==> config.mk <==
export PLATFORM = asap7
export DESIGN_NAME = led_count_alloc
export DESIGN_NICKNAME = d
export VERILOG_FILES = /design/src/rtl/led_count_alloc.sv
export SDC_FILE = /design/constraint.sdc
export NUM_CORES = 1
export LEC_CHECK = 0
export ABC_AREA = 1
export BUFFER_PORTS_ARGS = -buffer_cell BUFx2_ASAP7_75t_R
export CAP_MARGIN = 20
export CELL_PAD_IN_SITES_DETAIL_PLACEMENT = 0
export CELL_PAD_IN_SITES_GLOBAL_PLACEMENT = 1
export CORE_MARGIN = 1
export CORE_UTILIZATION = 45
export CORNER = TC
export DETAILED_ROUTE_END_ITERATION = 8
export GPL_TIMING_DRIVEN = 0
export PLACE_DENSITY = 0.82
export REMOVE_ABC_BUFFERS = 1
export SLEW_MARGIN = 20
export SYNTH_ARGS = -nofsm -noshare
export SYNTH_HDL_FRONTEND = slang
export SYNTH_SLANG_ARGS = --single-unit
==> constraint.sdc <==
# times in ps, capacitances in fF
create_clock -name clk -period 1440 [get_ports clk]
set_input_delay 144 -clock clk [delete_from_list [all_inputs] [get_ports clk]]
set_output_delay 144 -clock clk [all_outputs]
set_load 2 [all_outputs]
==> src/rtl/led_count_alloc.sv <==
// led_count_alloc
//   Splits a strip of LEDS pixels across BIN_QTY note bins in proportion to
//   each bin's amplitude. One restoring divider is shared by all bins and
//   produces one quotient bit per cycle (QW cycles per bin, bins 0..BIN_QTY-1).
//
//   Optional feature (compile-time macro LED_COUNT_REMAINDER_EN):
//     defined   - leftover pixels go one at a time to the bins with the
//                 largest division remainders (ties to the lowest index), so
//                 the counts sum to LEDS for a consistent nonzero sum.
//     undefined - remainders are dropped; counts are the floor values.
//
// Ports
//   clk                in  clock, all state on the rising edge
//   rst                in  asynchronous active-high reset
//   start              in  request, sampled only while idle
//   noteAmplitudes_i   in  [BIN_QTY][W+D] unsigned fixed-point amplitudes
//   amplitudeSumNew_i  in  [SW] sum of the amplitudes
//   LEDCount           out [BIN_QTY][QW] per-bin LED count, registered
//   data_v             out one-cycle pulse when LEDCount is updated
//   busy               out high whenever a request is in progress
module led_count_alloc #(
    parameter int W       = 5,
    parameter int D       = 11,
    parameter int LEDS    = 50,
    parameter int BIN_QTY = 12,
    localparam int QW     = $clog2(LEDS + 1),
    localparam int SW     = W + D + $clog2(BIN_QTY)
) (
    input  logic                             clk,
    input  logic                             rst,
    input  logic                             start,
    input  logic [BIN_QTY-1:0][W+D-1:0]      noteAmplitudes_i,
    input  logic [SW-1:0]                    amplitudeSumNew_i,
    output logic [BIN_QTY-1:0][QW-1:0]       LEDCount,
    output logic                             data_v,
    output logic                             busy
);

    localparam int AW = W + D;
    localparam int NW = AW + QW;               // amp*LEDS fits since LEDS < 2^QW
    localparam int BW = $clog2(BIN_QTY);

    localparam logic [1:0] ST_IDLE       = 2'd0;
    localparam logic [1:0] ST_DIVIDE     = 2'd1;
`ifdef LED_COUNT_REMAINDER_EN
    localparam logic [1:0] ST_DISTRIBUTE = 2'd2;
    localparam int         LW            = QW + BW;
    localparam logic [LW-1:0] LEDS_L     = LW'(LEDS);
`endif
    localparam logic [1:0] ST_DONE       = 2'd3;

    localparam logic [QW-1:0] CNT_LAST = QW'(QW - 1);
    localparam logic [BW-1:0] BIN_LAST = BW'(BIN_QTY - 1);
    localparam logic [QW-1:0] LEDS_Q   = QW'(LEDS);
    localparam logic [NW-1:0] LEDS_N   = NW'(LEDS);

    logic [1:0]                    state_q, state_d;
    logic [BIN_QTY-1:0][AW-1:0]    amp_q, amp_d;
    logic [SW-1:0]                 sum_q, sum_d;
    logic [BW-1:0]                 bin_q, bin_d;
    logic [QW-1:0]                 cnt_q, cnt_d;
    logic [SW-1:0]                 rem_q, rem_d;
    logic [QW-1:0]                 lo_q, lo_d;
    logic [QW-1:0]                 quo_q, quo_d;
    logic [BIN_QTY-1:0][QW-1:0]    q_q, q_d;
    logic [BIN_QTY-1:0][QW-1:0]    led_count_q, led_count_d;
    logic                          data_v_q, data_v_d;

`ifdef LED_COUNT_REMAINDER_EN
    logic [BIN_QTY-1:0][SW-1:0]    r_q, r_d;
    logic [BIN_QTY-1:0]            mark_q, mark_d;
    logic [LW-1:0]                 qsum_q, qsum_d;
    logic [LW-1:0]                 left_q, left_d;
    logic [LW-1:0]                 qsum_nx;
    logic [LW-1:0]                 left_nx;
    logic                          pick_found;
    logic [BW-1:0]                 pick_idx;
    logic [SW-1:0]                 pick_r;
`endif

    // Divider datapath. On the first cycle of a bin the partial remainder is
    // seeded with amp*LEDS >> QW, which is always below the divisor when
    // amp < sum, so exactly QW quotient bits remain to be produced.
    logic [AW-1:0] amp_cur;
    logic [NW-1:0] num;
    logic [SW-1:0] cur_rem;
    logic [QW-1:0] cur_lo;
    logic [QW-1:0] cur_quo;
    logic [SW:0]   trial;
    logic          q_bit;
    logic [SW-1:0] new_rem;
    logic [QW-1:0] quo_next;
    logic          sat;
    logic [QW-1:0] q_fin;

    always_comb begin
        amp_cur  = amp_q[bin_q];
        num      = NW'(amp_cur) * LEDS_N;
        cur_rem  = (cnt_q == '0) ? SW'(num[NW-1:QW]) : rem_q;
        cur_lo   = (cnt_q == '0) ? num[QW-1:0]       : lo_q;
        cur_quo  = (cnt_q == '0) ? '0                : quo_q;
        trial    = {cur_rem, cur_lo[QW-1]};
        q_bit    = (trial >= {1'b0, sum_q});
        new_rem  = q_bit ? SW'(trial - {1'b0, sum_q}) : SW'(trial);
        quo_next = (cur_quo << 1) | QW'(q_bit);
        // Amplitude at or above the sum would overflow the quotient width.
        sat      = (SW'(amp_cur) >= sum_q);
        q_fin    = sat ? LEDS_Q : quo_next;
    end

`ifdef LED_COUNT_REMAINDER_EN
    // Largest remainder among unmarked bins; strict compare keeps the lowest
    // index on ties, and starting from zero excludes bins with r = 0.
    always_comb begin
        pick_found = 1'b0;
        pick_idx   = '0;
        pick_r     = '0;
        for (int i = 0; i < BIN_QTY; i++) begin
            if (!mark_q[i] && (r_q[i] > pick_r)) begin
                pick_found = 1'b1;
                pick_idx   = BW'(i);
                pick_r     = r_q[i];
            end
        end
    end
`endif

    always_comb begin
        state_d     = state_q;
        amp_d       = amp_q;
        sum_d       = sum_q;
        bin_d       = bin_q;
        cnt_d       = cnt_q;
        rem_d       = rem_q;
        lo_d        = lo_q;
        quo_d       = quo_q;
        q_d         = q_q;
        led_count_d = led_count_q;
        data_v_d    = 1'b0;
`ifdef LED_COUNT_REMAINDER_EN
        r_d         = r_q;
        mark_d      = mark_q;
        qsum_d      = qsum_q;
        left_d      = left_q;
        qsum_nx     = qsum_q + LW'(q_fin);
        left_nx     = LEDS_L - qsum_nx;
`endif
        case (state_q)
            ST_IDLE: begin
                if (start) begin
                    amp_d  = noteAmplitudes_i;
                    sum_d  = amplitudeSumNew_i;
                    bin_d  = '0;
                    cnt_d  = '0;
                    q_d    = '0;
`ifdef LED_COUNT_REMAINDER_EN
                    r_d    = '0;
                    mark_d = '0;
                    qsum_d = '0;
                    left_d = '0;
`endif
                    state_d = (amplitudeSumNew_i == '0) ? ST_DONE : ST_DIVIDE;
                end
            end
            ST_DIVIDE: begin
                cnt_d = cnt_q + 1'b1;
                rem_d = new_rem;
                lo_d  = cur_lo << 1;
                quo_d = quo_next;
                if (cnt_q == CNT_LAST) begin
                    cnt_d        = '0;
                    q_d[bin_q]   = q_fin;
`ifdef LED_COUNT_REMAINDER_EN
                    r_d[bin_q]   = sat ? '0 : new_rem;
                    qsum_d       = qsum_nx;
`endif
                    if (bin_q == BIN_LAST) begin
`ifdef LED_COUNT_REMAINDER_EN
                        left_d  = left_nx;
                        state_d = (left_nx == '0) ? ST_DONE : ST_DISTRIBUTE;
`else
                        state_d = ST_DONE;
`endif
                    end else begin
                        bin_d = bin_q + 1'b1;
                    end
                end
            end
`ifdef LED_COUNT_REMAINDER_EN
            ST_DISTRIBUTE: begin
                if (pick_found) begin
                    q_d[pick_idx]    = q_q[pick_idx] + 1'b1;
                    mark_d[pick_idx] = 1'b1;
                    left_d           = left_q - 1'b1;
                    if (left_q == LW'(1)) state_d = ST_DONE;
                end else begin
                    // Inconsistent sum: nothing left to hand out.
                    state_d = ST_DONE;
                end
            end
`endif
            ST_DONE: begin
                led_count_d = q_q;
                data_v_d    = 1'b1;
                state_d     = ST_IDLE;
            end
            default: state_d = ST_IDLE;
        endcase
    end

    always_ff @(posedge clk or posedge rst) begin
        if (rst) begin
            state_q     <= ST_IDLE;
            amp_q       <= '0;
            sum_q       <= '0;
            bin_q       <= '0;
            cnt_q       <= '0;
            rem_q       <= '0;
            lo_q        <= '0;
            quo_q       <= '0;
            q_q         <= '0;
            led_count_q <= '0;
            data_v_q    <= 1'b0;
`ifdef LED_COUNT_REMAINDER_EN
            r_q         <= '0;
            mark_q      <= '0;
            qsum_q      <= '0;
            left_q      <= '0;
`endif
        end else begin
            state_q     <= state_d;
            amp_q       <= amp_d;
            sum_q       <= sum_d;
            bin_q       <= bin_d;
            cnt_q       <= cnt_d;
            rem_q       <= rem_d;
            lo_q        <= lo_d;
            quo_q       <= quo_d;
            q_q         <= q_d;
            led_count_q <= led_count_d;
            data_v_q    <= data_v_d;
`ifdef LED_COUNT_REMAINDER_EN
            r_q         <= r_d;
            mark_q      <= mark_d;
            qsum_q      <= qsum_d;
            left_q      <= left_d;
`endif
        end
    end

    assign LEDCount = led_count_q;
    assign data_v   = data_v_q;
    assign busy     = (state_q != ST_IDLE);

endmodule

==> results of run 1 <==
==> routing by layer <==
metal,vias up,track usage (%),routed length [um],share of wire (%)
M1,9605,-,-,-
M2,14262,26.06,3200,39
M3,1380,21.91,4078,49
M4,155,2.025,764,9.3
M5,0,1.429,196,2.4
M6,0,0,0,0
M7,-,0,0,0
==> through the flow <==
stage / util, % / setup TNS [ps] / std cells / area [um2]
after floorplan: - / -66304 / 2981 / 369.8
after global placement: 49.38 / -182711 / 3532 / 398.4
after detailed placement: 51.36 / 0 / 3604 / 414.4
after CTS: 52.55 / 0 / 3644 / 424.0
after global routing: 52.55 / 0 / 3644 / 424.0
final: 52.55 / 0 / 3644 / 424.0
==> synth_stat cells, types with 14 or more instances <==
library cell | number | area share, %
OAI22x1 | 25 | 1.0
BUFx2 | 90 | 1.8
NAND2x2 | 20 | 0.80
OA21x2 | 32 | 0.89
NOR2x1 | 554 | 13
OAI21x1 | 187 | 6.0
AO22x1 | 61 | 2.2
AND2x2 | 44 | 1.1
NOR2x2 | 14 | 0.56
NAND3x1 | 39 | 1.7
AOI21x1 | 132 | 4.2
INVx1 | 364 | 4.4
XOR2x2 | 45 | 2.0
BUFx6f | 15 | 0.60
AO21x1 | 345 | 8.3
NAND2x1 | 193 | 4.6
AND3x1 | 22 | 0.53
AOI22x1 | 16 | 0.64
DFFASRHQNx1 | 398 | 41
==> worst register-to-register path: cells and delay by family, from the launching register on <==
kind | cells | stage delay (ps)
buf+inv | 6 | 203
flops | 1 | 89
xor+xnor | 1 | 58
compound gates | 9 | 243
simple gates | 8 | 337
fa+ha+maj | 5 | 231
==> sequential cells by signal (all words and copies together), names as in the netlist <==
register,cells
sum_q,20
cnt_q,6
LEDCount,72
amp_q,192
q_q,72
rem_q,20
state_q,2
bin_q,4
quo_q,5
data_v,1
lo_q,4
==> logic make-up (layout without fill, tap and decap cells) <==
family                     Yosys count  in the layout  share of synthesized area, %
AOI/OAI and AO/OA                  813            813                         23.79
adders and majority gates           12             12                        0.5503
DFF                                398            398                         41.26
and+or+nand+nor                    930            930                         23.89
xor gates and xnor gates            51             51                         2.241
buffers and inverters              517            779                         8.255
other                                1            398                       0.01196
==> worst max path at each step <==
stage	end
finish	q_q[18]
detailed placement	q_q[0]
global placement	amp_q[75]
CTS	q_q[48]
floorplan	bin_q[3]
global route	q_q[18]
==> area by class of cell <==
| class | instances | area [um2] | share of cell area, % |
|---|---|---|---|
| timing repair buffer | 360 | 36.86 | 8.693 |
| multi-input combinational | 1806 | 184.5 | 43.52 |
| clock inverter | 6 | 0.8019 | 0.1891 |
| clock buffer | 34 | 8.835 | 2.084 |
| tie | 398 | 17.41 | 4.106 |
| tap | 263 | 7.669 | 1.809 |
| sequential | 398 | 150.9 | 35.58 |
| inverter | 379 | 17.01 | 4.013 |
==> impl_metrics.csv, run 1 <==
group,metric,value,unit
floorplan,pin_count,289,
timing,finalCritPeriodShare,82.16,%
final_layout,n_antenna_cell,0,
grt,overflow,0,
cts,cts_hold_buf,0,
place,place_congestion,0.5747,
cts,clk_pin_slew,18,ps
cts,cts_tree,"done",
cts,ctsResizeCount,0,
logic_synthesis,ys_ff_latch,398,
routing,wirelength,8241,um
timing,period_needed,1183,ps
grt,grt_pass1_vias,23650,
critical_path,worst-setup-path-type,"reg -> reg",
final_layout,final_cell_mix,"NOR2x1 (554), DFFASRHQNx1 (398), TIEHIx1 (398)",
critical_path,critPathMaxStageDelay,93,ps
timing,rsz0062_at_grt,"false",
timing,fmax,845.3,MHz
cts,cts_buffers,23,
routing,via_count,25402,
critical_path,crit_fanout,35,
routing,wl_per_cell,2.262,um
critical_path,r2r_setup_slack,257,ps
logic_synthesis,synth.distinct_cells,46,
timing,layout_setup_ws,256.9,ps
place,portBuffers,288,
critical_path,critPathSlowestCell,"NOR2x2",
cts,clk_latency,100,ps
cts,htreeDepth,1,
outcome,status,"finished clean",
logic_synthesis,synth_area,365.6,um2
critical_path,cp.required,1512,ps
final_layout,fin_nets,3587,
final_layout,nFillCells,4232,
critical_path,r2r_end,"q_q[18]",
critical_path,path_buf_inv,6,
grt,grt_first_pass_wirelength,12760,um
logic_synthesis,async_flop_share,100.0,%
routing,ant_nets,0,
place,pre_cts_slack,275.8,ps
timing,fin_skew,12.47,ps
floorplan,dieWidth,30.50,um
timing,slew_headroom,34.84,%
cts,cts_setup_buffers,0,
hold_path,min_to,"lo_q[4]",
hold_path,min_from,"lo_q[4]",
timing,drv_slew,0,
grt,grt_use_total,10.55,%
critical_path,path_delay_family,"simple AND/OR/NAND/NOR gates",
run,cap_violations,0,
logic_synthesis,avgSynthCellArea,0.1343,um2
logic_synthesis,yosysWarnings,1,
floorplan,die_y,30.50,um
critical_path,critical_path.most_common_cell,"FAx1",
cts,cts.sinks,398,
timing,worst_pin_slew,208.5,ps
critical_path,crit_cells,29,
timing,setup_viol,0,
cts,cts_root_buffer,"BUFx8",
critical_path,worst_setup_path_start_kind,"register",
critical_path,cp.arrival,1255,ps
routing,drt-vias-per-instance,6.971,
routing,dr.first_iter.drc_count,445,
logic_synthesis,ys_seq_area_share,41.26,%
place,hpwl,6430,um
critical_path,end_kind,"register",
logic_synthesis,synth_ff_type,"DFFASRHQNx1",
floorplan,start_util,45.32,%
critical_path,crit_start,"bin_q[1]",
grt,grt_max_degree,53,
floorplan,coreArea,806.8,um2
critical_path,reg2reg_depth,29,
final_layout,layout_commonest_cell,"NOR2x1",
routing,drt_first_pass_iters,4,
hold_path,min_path_cells,1,
cts,clock_path_buffers,3,
floorplan,die_area,930.5,um2
hold_path,hold_class,"reg -> reg",
floorplan,placementRows,105,
logic_synthesis,postSynthCellCount,2722,
final_layout,drive_above_1_share,17.54,%
routing,route.detailed.drc,0,
critical_path,r2r-start,"bin_q[1]",
timing,hold_viol,0,
timing,whs,55.87,ps
final_layout,syn_to_final_growth,15.97,%
Power of run 1 is not shown: default switching activity piles up to over one toggle a cycle in this logic, so the estimate is an artifact.
==> run 2: changes to the inputs <==
--- a/config.mk
+++ b/config.mk
@@ -11,11 +11,11 @@
 export CELL_PAD_IN_SITES_DETAIL_PLACEMENT = 0
 export CELL_PAD_IN_SITES_GLOBAL_PLACEMENT = 1
 export CORE_MARGIN = 1
-export CORE_UTILIZATION = 45
+export CORE_UTILIZATION = 44
 export CORNER = TC
 export DETAILED_ROUTE_END_ITERATION = 8
 export GPL_TIMING_DRIVEN = 0
-export PLACE_DENSITY = 0.82
+export PLACE_DENSITY = 0.84
 export REMOVE_ABC_BUFFERS = 1
 export SLEW_MARGIN = 20
 export SYNTH_ARGS = -nofsm -noshare
==> constraint.sdc (replaced) <==
# times in ps, capacitances in fF
create_clock -name clk -period 1062 [get_ports clk]
set_input_delay 106.2 -clock clk [delete_from_list [all_inputs] [get_ports clk]]
set_output_delay 106.2 -clock clk [all_outputs]
set_load 2 [all_outputs]
==> impl_metrics.csv, run 2 (synthesis results as in run 1) <==
group,metric,value,unit
final_layout,largest_register_ffs,192,
critical_path,end_kind,"register",
final_layout,post-route-util,52.46,%
final_layout,layout.cells.non_filler,3712,
timing,whs,11.20,ps
timing,setup_viol,0,
critical_path,cp.arrival,1100,ps
place,dpl_cell_area,415.9,um2
grt,grt_pass1_vias,22935,
floorplan,die_area,950.2,um2
timing,slew_headroom,49.58,%
cts,cts_hold_buf,0,
critical_path,critPathMaxStageDelay,74,ps
routing,wl_per_cell,2.210,um
critical_path,worst-setup-path-type,"reg -> reg",
final_layout,nFillCells,4398,
cts,clk_pin_slew,18,ps
floorplan,dieWidth,30.83,um
floorplan,pin_count,289,
final_layout,fin_nets,3650,
routing,drt_first_pass_iters,6,
timing,hold_viol,0,
floorplan,start_util,44.39,%
timing,fin_skew,14.90,ps
place,portBuffers,288,
critical_path,crit_fanout,36,
final_layout,drive_above_1_share,19.30,%
cts,htreeDepth,1,
routing,drt-vias-per-instance,6.834,
grt,grt_first_pass_wirelength,12610,um
place,place_congestion,0.5591,
final_layout,largest-register,"amp_q",
place,hpwl,6235,um
timing,finalCritPeriodShare,96.54,%
grt,grt_use_total,10.23,%
final_layout,final_cell_mix,"NOR2x1 (551), DFFASRHQNx1 (398), TIEHIx1 (398)",
final_layout,layout_commonest_cell,"NOR2x1",
final_layout,fin_area,432.2,um2
critical_path,worst_setup_path_start_kind,"register",
hold_path,hold_class,"in -> async",
cts,cts.sinks,398,
timing,fmax,975.4,MHz
routing,route.detailed.drc,0,
timing,period_needed,1025,ps
place,dp.cells,3614,
routing,dr.first_iter.drc_count,632,
cts,clock_path_buffers,3,
final_layout,n_antenna_cell,0,
routing,ant_nets,0,
cts,clk_latency,102,ps
outcome,status,"finished clean",
cts,cts_tree,"done",
timing,worst_pin_slew,161.3,ps
final_layout,syn_to_final_growth,18.20,%
routing,wirelength,8202,um
cts,cts_buffers,24,
critical_path,path_buf_inv,9,
timing,drv_slew,0,
floorplan,die_y,30.83,um
grt,grt_max_degree,53,
cts,cts_root_buffer,"BUFx8",
critical_path,critPathSlowestCell,"DFFASRHQNx1",
routing,via_count,25368,
run,cap_violations,0,
floorplan,coreArea,823.7,um2
grt,overflow,0,
critical_path,critical_path.most_common_cell,"BUFx6f",
critical_path,path_delay_family,"buffers and inverters",
floorplan,placementRows,106,
critical_path,cp.required,1137,ps
-- run 2: cell types whose count changed in the layout (fill, tap and decap cells not counted), moves of 3 or more --
cell | previous run | this run
BUFx3 | 0 | 50
BUFx6f | 42 | 50
INVx3 | 4 | 8
NOR2x1 | 554 | 551
NOR2x2 | 14 | 18
-- run 2: path summary, 6_finish.rpt --
kind / startpoint / endpoint / slack [ps] / cells past startpoint
setup / recovery: bin_q[1] / rem_q[0] / 37 / 33
hold reg to reg: lo_q[3] / lo_q[3] / 56 / 1
min in group clk: noteAmplitudes_i[25] / amp_q[25] / 24 / 2
max in group asynchronous: rst / q_q[32] / 884 / 5
hold / removal: rst / amp_q[136] / 11 / 2
setup reg to reg: bin_q[1] / rem_q[0] / 37 / 33
-- run 2: worst reg2reg max path: cells and delay by family (launching register included) --
kind,cells,stage delay (ps)
xor+xnor,2,67
fa+ha+maj,5,220
compound gates,10,216
buf+inv,9,252
flops,1,74
simple gates,7,173
-- run 2: what timing repair did --
| item | 4_1_cts | 5_1_grt |
|---|---|---|
| gates cloned | 1 | 1 |
| setup endpoints to repair | 33 | 30 |
| gates resized for setup | 11 | 14 |
| hold endpoints to repair | 0 | 0 |
| setup buffers | 19 | 35 |
| pin swaps | 6 | 14 |
-- run 2: stage by stage --
stage / worst slack, ps / TNS (ps)
floorplan: -662.6 / -212725
global placement: -1105 / -445026
detailed placement: -110.8 / -2492
CTS: 1.901 / 0
global route: -1.122 / -1.122
finish: 36.75 / 0
-- run 2: cell type report --
| type | instances | area [um2] | area share (%) |
|---|---|---|---|
| Multi-Input combinational cell | 1807 | 185.2 | 42.85 |
| Sequential cell | 398 | 150.9 | 34.91 |
| Timing Repair Buffer | 420 | 43.16 | 9.986 |
| Inverter | 379 | 17.63 | 4.079 |
| Tie cell | 398 | 17.41 | 4.028 |
| Clock buffer | 33 | 8.631 | 1.997 |
| Tap cell | 266 | 7.757 | 1.795 |
| Clock inverter | 10 | 1.429 | 0.3306 |
| Timing Repair inverter | 1 | 0.1166 | 0.02699 |
-- run 2: routing by layer --
layer  track usage (%)  part of all wire [%]  wire [um]  vias to the layer above
M7                   0                     0          0                        -
M6                   0                     0          0                        0
M5               1.682                   2.5        204                        0
M4               2.594                    10        826                      164
M3               20.24                    48       3931                     1371
M2               25.61                    39       3239                    14101
M1                   -                     -          -                     9732
Power of run 2 is left out for the same reason.
==> run 3: changes to the inputs <==
--- a/config.mk
+++ b/config.mk
@@ -14,7 +14,9 @@
 export CORE_UTILIZATION = 44
 export CORNER = TC
 export DETAILED_ROUTE_END_ITERATION = 8
+export GPL_ROUTABILITY_DRIVEN = 0
 export GPL_TIMING_DRIVEN = 0
+export MAX_ROUTING_LAYER = M5
 export PLACE_DENSITY = 0.84
 export REMOVE_ABC_BUFFERS = 1
 export SLEW_MARGIN = 20
==> impl_metrics.csv, run 3 (synthesis results as in run 1) <==
group,metric,value,unit
outcome,status,"finished clean",
critical_path,critPathMaxStageDelay,73,ps
critical_path,path_buf_inv,9,
floorplan,die_area,950.2,um2
floorplan,coreArea,823.7,um2
critical_path,crit_fanout,36,
routing,wl_per_cell,2.207,um
final_layout,nFillCells,4408,
cts,cts_tree,"done",
timing,setup_viol,0,
critical_path,worst-setup-path-type,"reg -> reg",
grt,grt_use_total,13.33,%
final_layout,largest_register_ffs,192,
cts,clk_latency,102,ps
grt,grtUsagem4,2.318,%
place,hpwl,6235,um
grt,grt-busiest-layer,"M2",
timing,period_needed,1023,ps
critical_path,end_kind,"register",
timing,worst_pin_slew,165.1,ps
final_layout,layout.cells.non_filler,3716,
routing,drt-vias-per-instance,6.807,
critical_path,worst_setup_path_start_kind,"register",
cts,cts_root_buffer,"BUFx8",
cts,clock_path_buffers,3,
grt,grt_pass1_vias,22894,
critical_path,r2r_setup_slack,39,ps
place,portBuffers,288,
final_layout,final_cell_mix,"NOR2x1 (551), DFFASRHQNx1 (398), TIEHIx1 (398)",
critical_path,critPathSlowestCell,"DFFASRHQNx1",
grt,grt_max_degree,53,
timing,slew_headroom,48.40,%
grt,use_m3,20.37,%
place,dp.cells,3614,
cts,clk_pin_slew,17,ps
final_layout,largest-register,"amp_q",
routing,drt_first_pass_iters,6,
floorplan,dieWidth,30.83,um
floorplan,pin_count,289,
hold_path,hold_class,"in -> async",
cts,cts_buffers,24,
final_layout,fin_nets,3654,
critical_path,critical_path.most_common_cell,"BUFx6f",
floorplan,start_util,44.39,%
routing,dr.first_iter.drc_count,551,
timing,hold_viol,0,
final_layout,layout_commonest_cell,"NOR2x1",
floorplan,die_y,30.83,um
final_layout,drive_above_1_share,19.39,%
run,cap_violations,0,
routing,route.detailed.drc,0,
cts,cts.sinks,398,
routing,via_count,25295,
cts,htreeDepth,1,
critical_path,path_delay_family,"buffers and inverters",
timing,drv_slew,0,
timing,fmax,977.4,MHz
timing,finalCritPeriodShare,96.34,%
timing,fin_skew,14.36,ps
final_layout,n_antenna_cell,0,
grt,grtUsagem2,25.88,%
grt,overflow,0,
critical_path,cp.required,1139,ps
floorplan,placementRows,106,
critical_path,cp.arrival,1100,ps
grt,grt_first_pass_wirelength,12610,um
routing,wirelength,8201,um
routing,ant_nets,0,
final_layout,syn_to_final_growth,18.30,%
final_layout,post-route-util,52.51,%
timing,whs,11.07,ps
run 3: cell count changes in the layout (fill, tap and decap cells not counted):
cell	delta
BUFx3	+4
run 3: cell type report:
cell class / instances / area [um2] / area share [%]
multi-input cells: 1807 / 185.2 / 42.81
flip-flops and latches: 398 / 150.9 / 34.88
repair buffers: 424 / 43.51 / 10.06
inverters: 379 / 17.63 / 4.076
tie cells: 398 / 17.41 / 4.025
clock buffers: 33 / 8.631 / 1.996
well taps: 266 / 7.757 / 1.793
clock inverters: 10 / 1.429 / 0.3304
repair inverters: 1 / 0.1166 / 0.02697
run 3: per-layer routing:
| metal | share of wire, % | routed length, um |
|---|---|---|
| M4 | 9.1 | 745 |
| M2 | 41 | 3335 |
| M7 | 0 | 0 |
| M3 | 48 | 3930 |
| M6 | 0 | 0 |
| M5 | 2.3 | 191 |
run 3: worst register-to-register path, delay by kind of cell (launching register included):
family / cells / stage delay [ps]
compound gates: 10 / 216
xor+xnor: 2 / 67
fa+ha+maj: 5 / 219
buf+inv: 9 / 253
flops: 1 / 73
simple gates: 7 / 174
run 3: worst paths after layout:
check,cells after the start,startpoint,end
min in group clk,2,noteAmplitudes_i[25],amp_q[25]
max in group asynchronous,5,rst,q_q[32]
hold / removal,2,rst,amp_q[153]
hold reg to reg,1,lo_q[4],lo_q[4]
setup / recovery,33,bin_q[1],rem_q[0]
setup reg to reg,33,bin_q[1],rem_q[0]
run 3: through the flow:
step                      TNS [ps]  area [um2]  worst slack [ps]
after detailed placement     -2505       415.9            -111.2
final                            0       432.5             38.92
after global routing       -0.4846       432.5           -0.4846
after global placement     -445234       398.5             -1106
after floorplan            -212725       369.8            -662.6
after CTS                        0       428.5             1.481
run 3: what timing repair did:
action                     CTS  global route
cloned                       1             1
setup buffers               19            39
resized for setup           11            14
setup endpoints to repair   33            30
pin swaps                    6            14
hold buffers                 0             0
Power of run 3 is left out for the same reason.
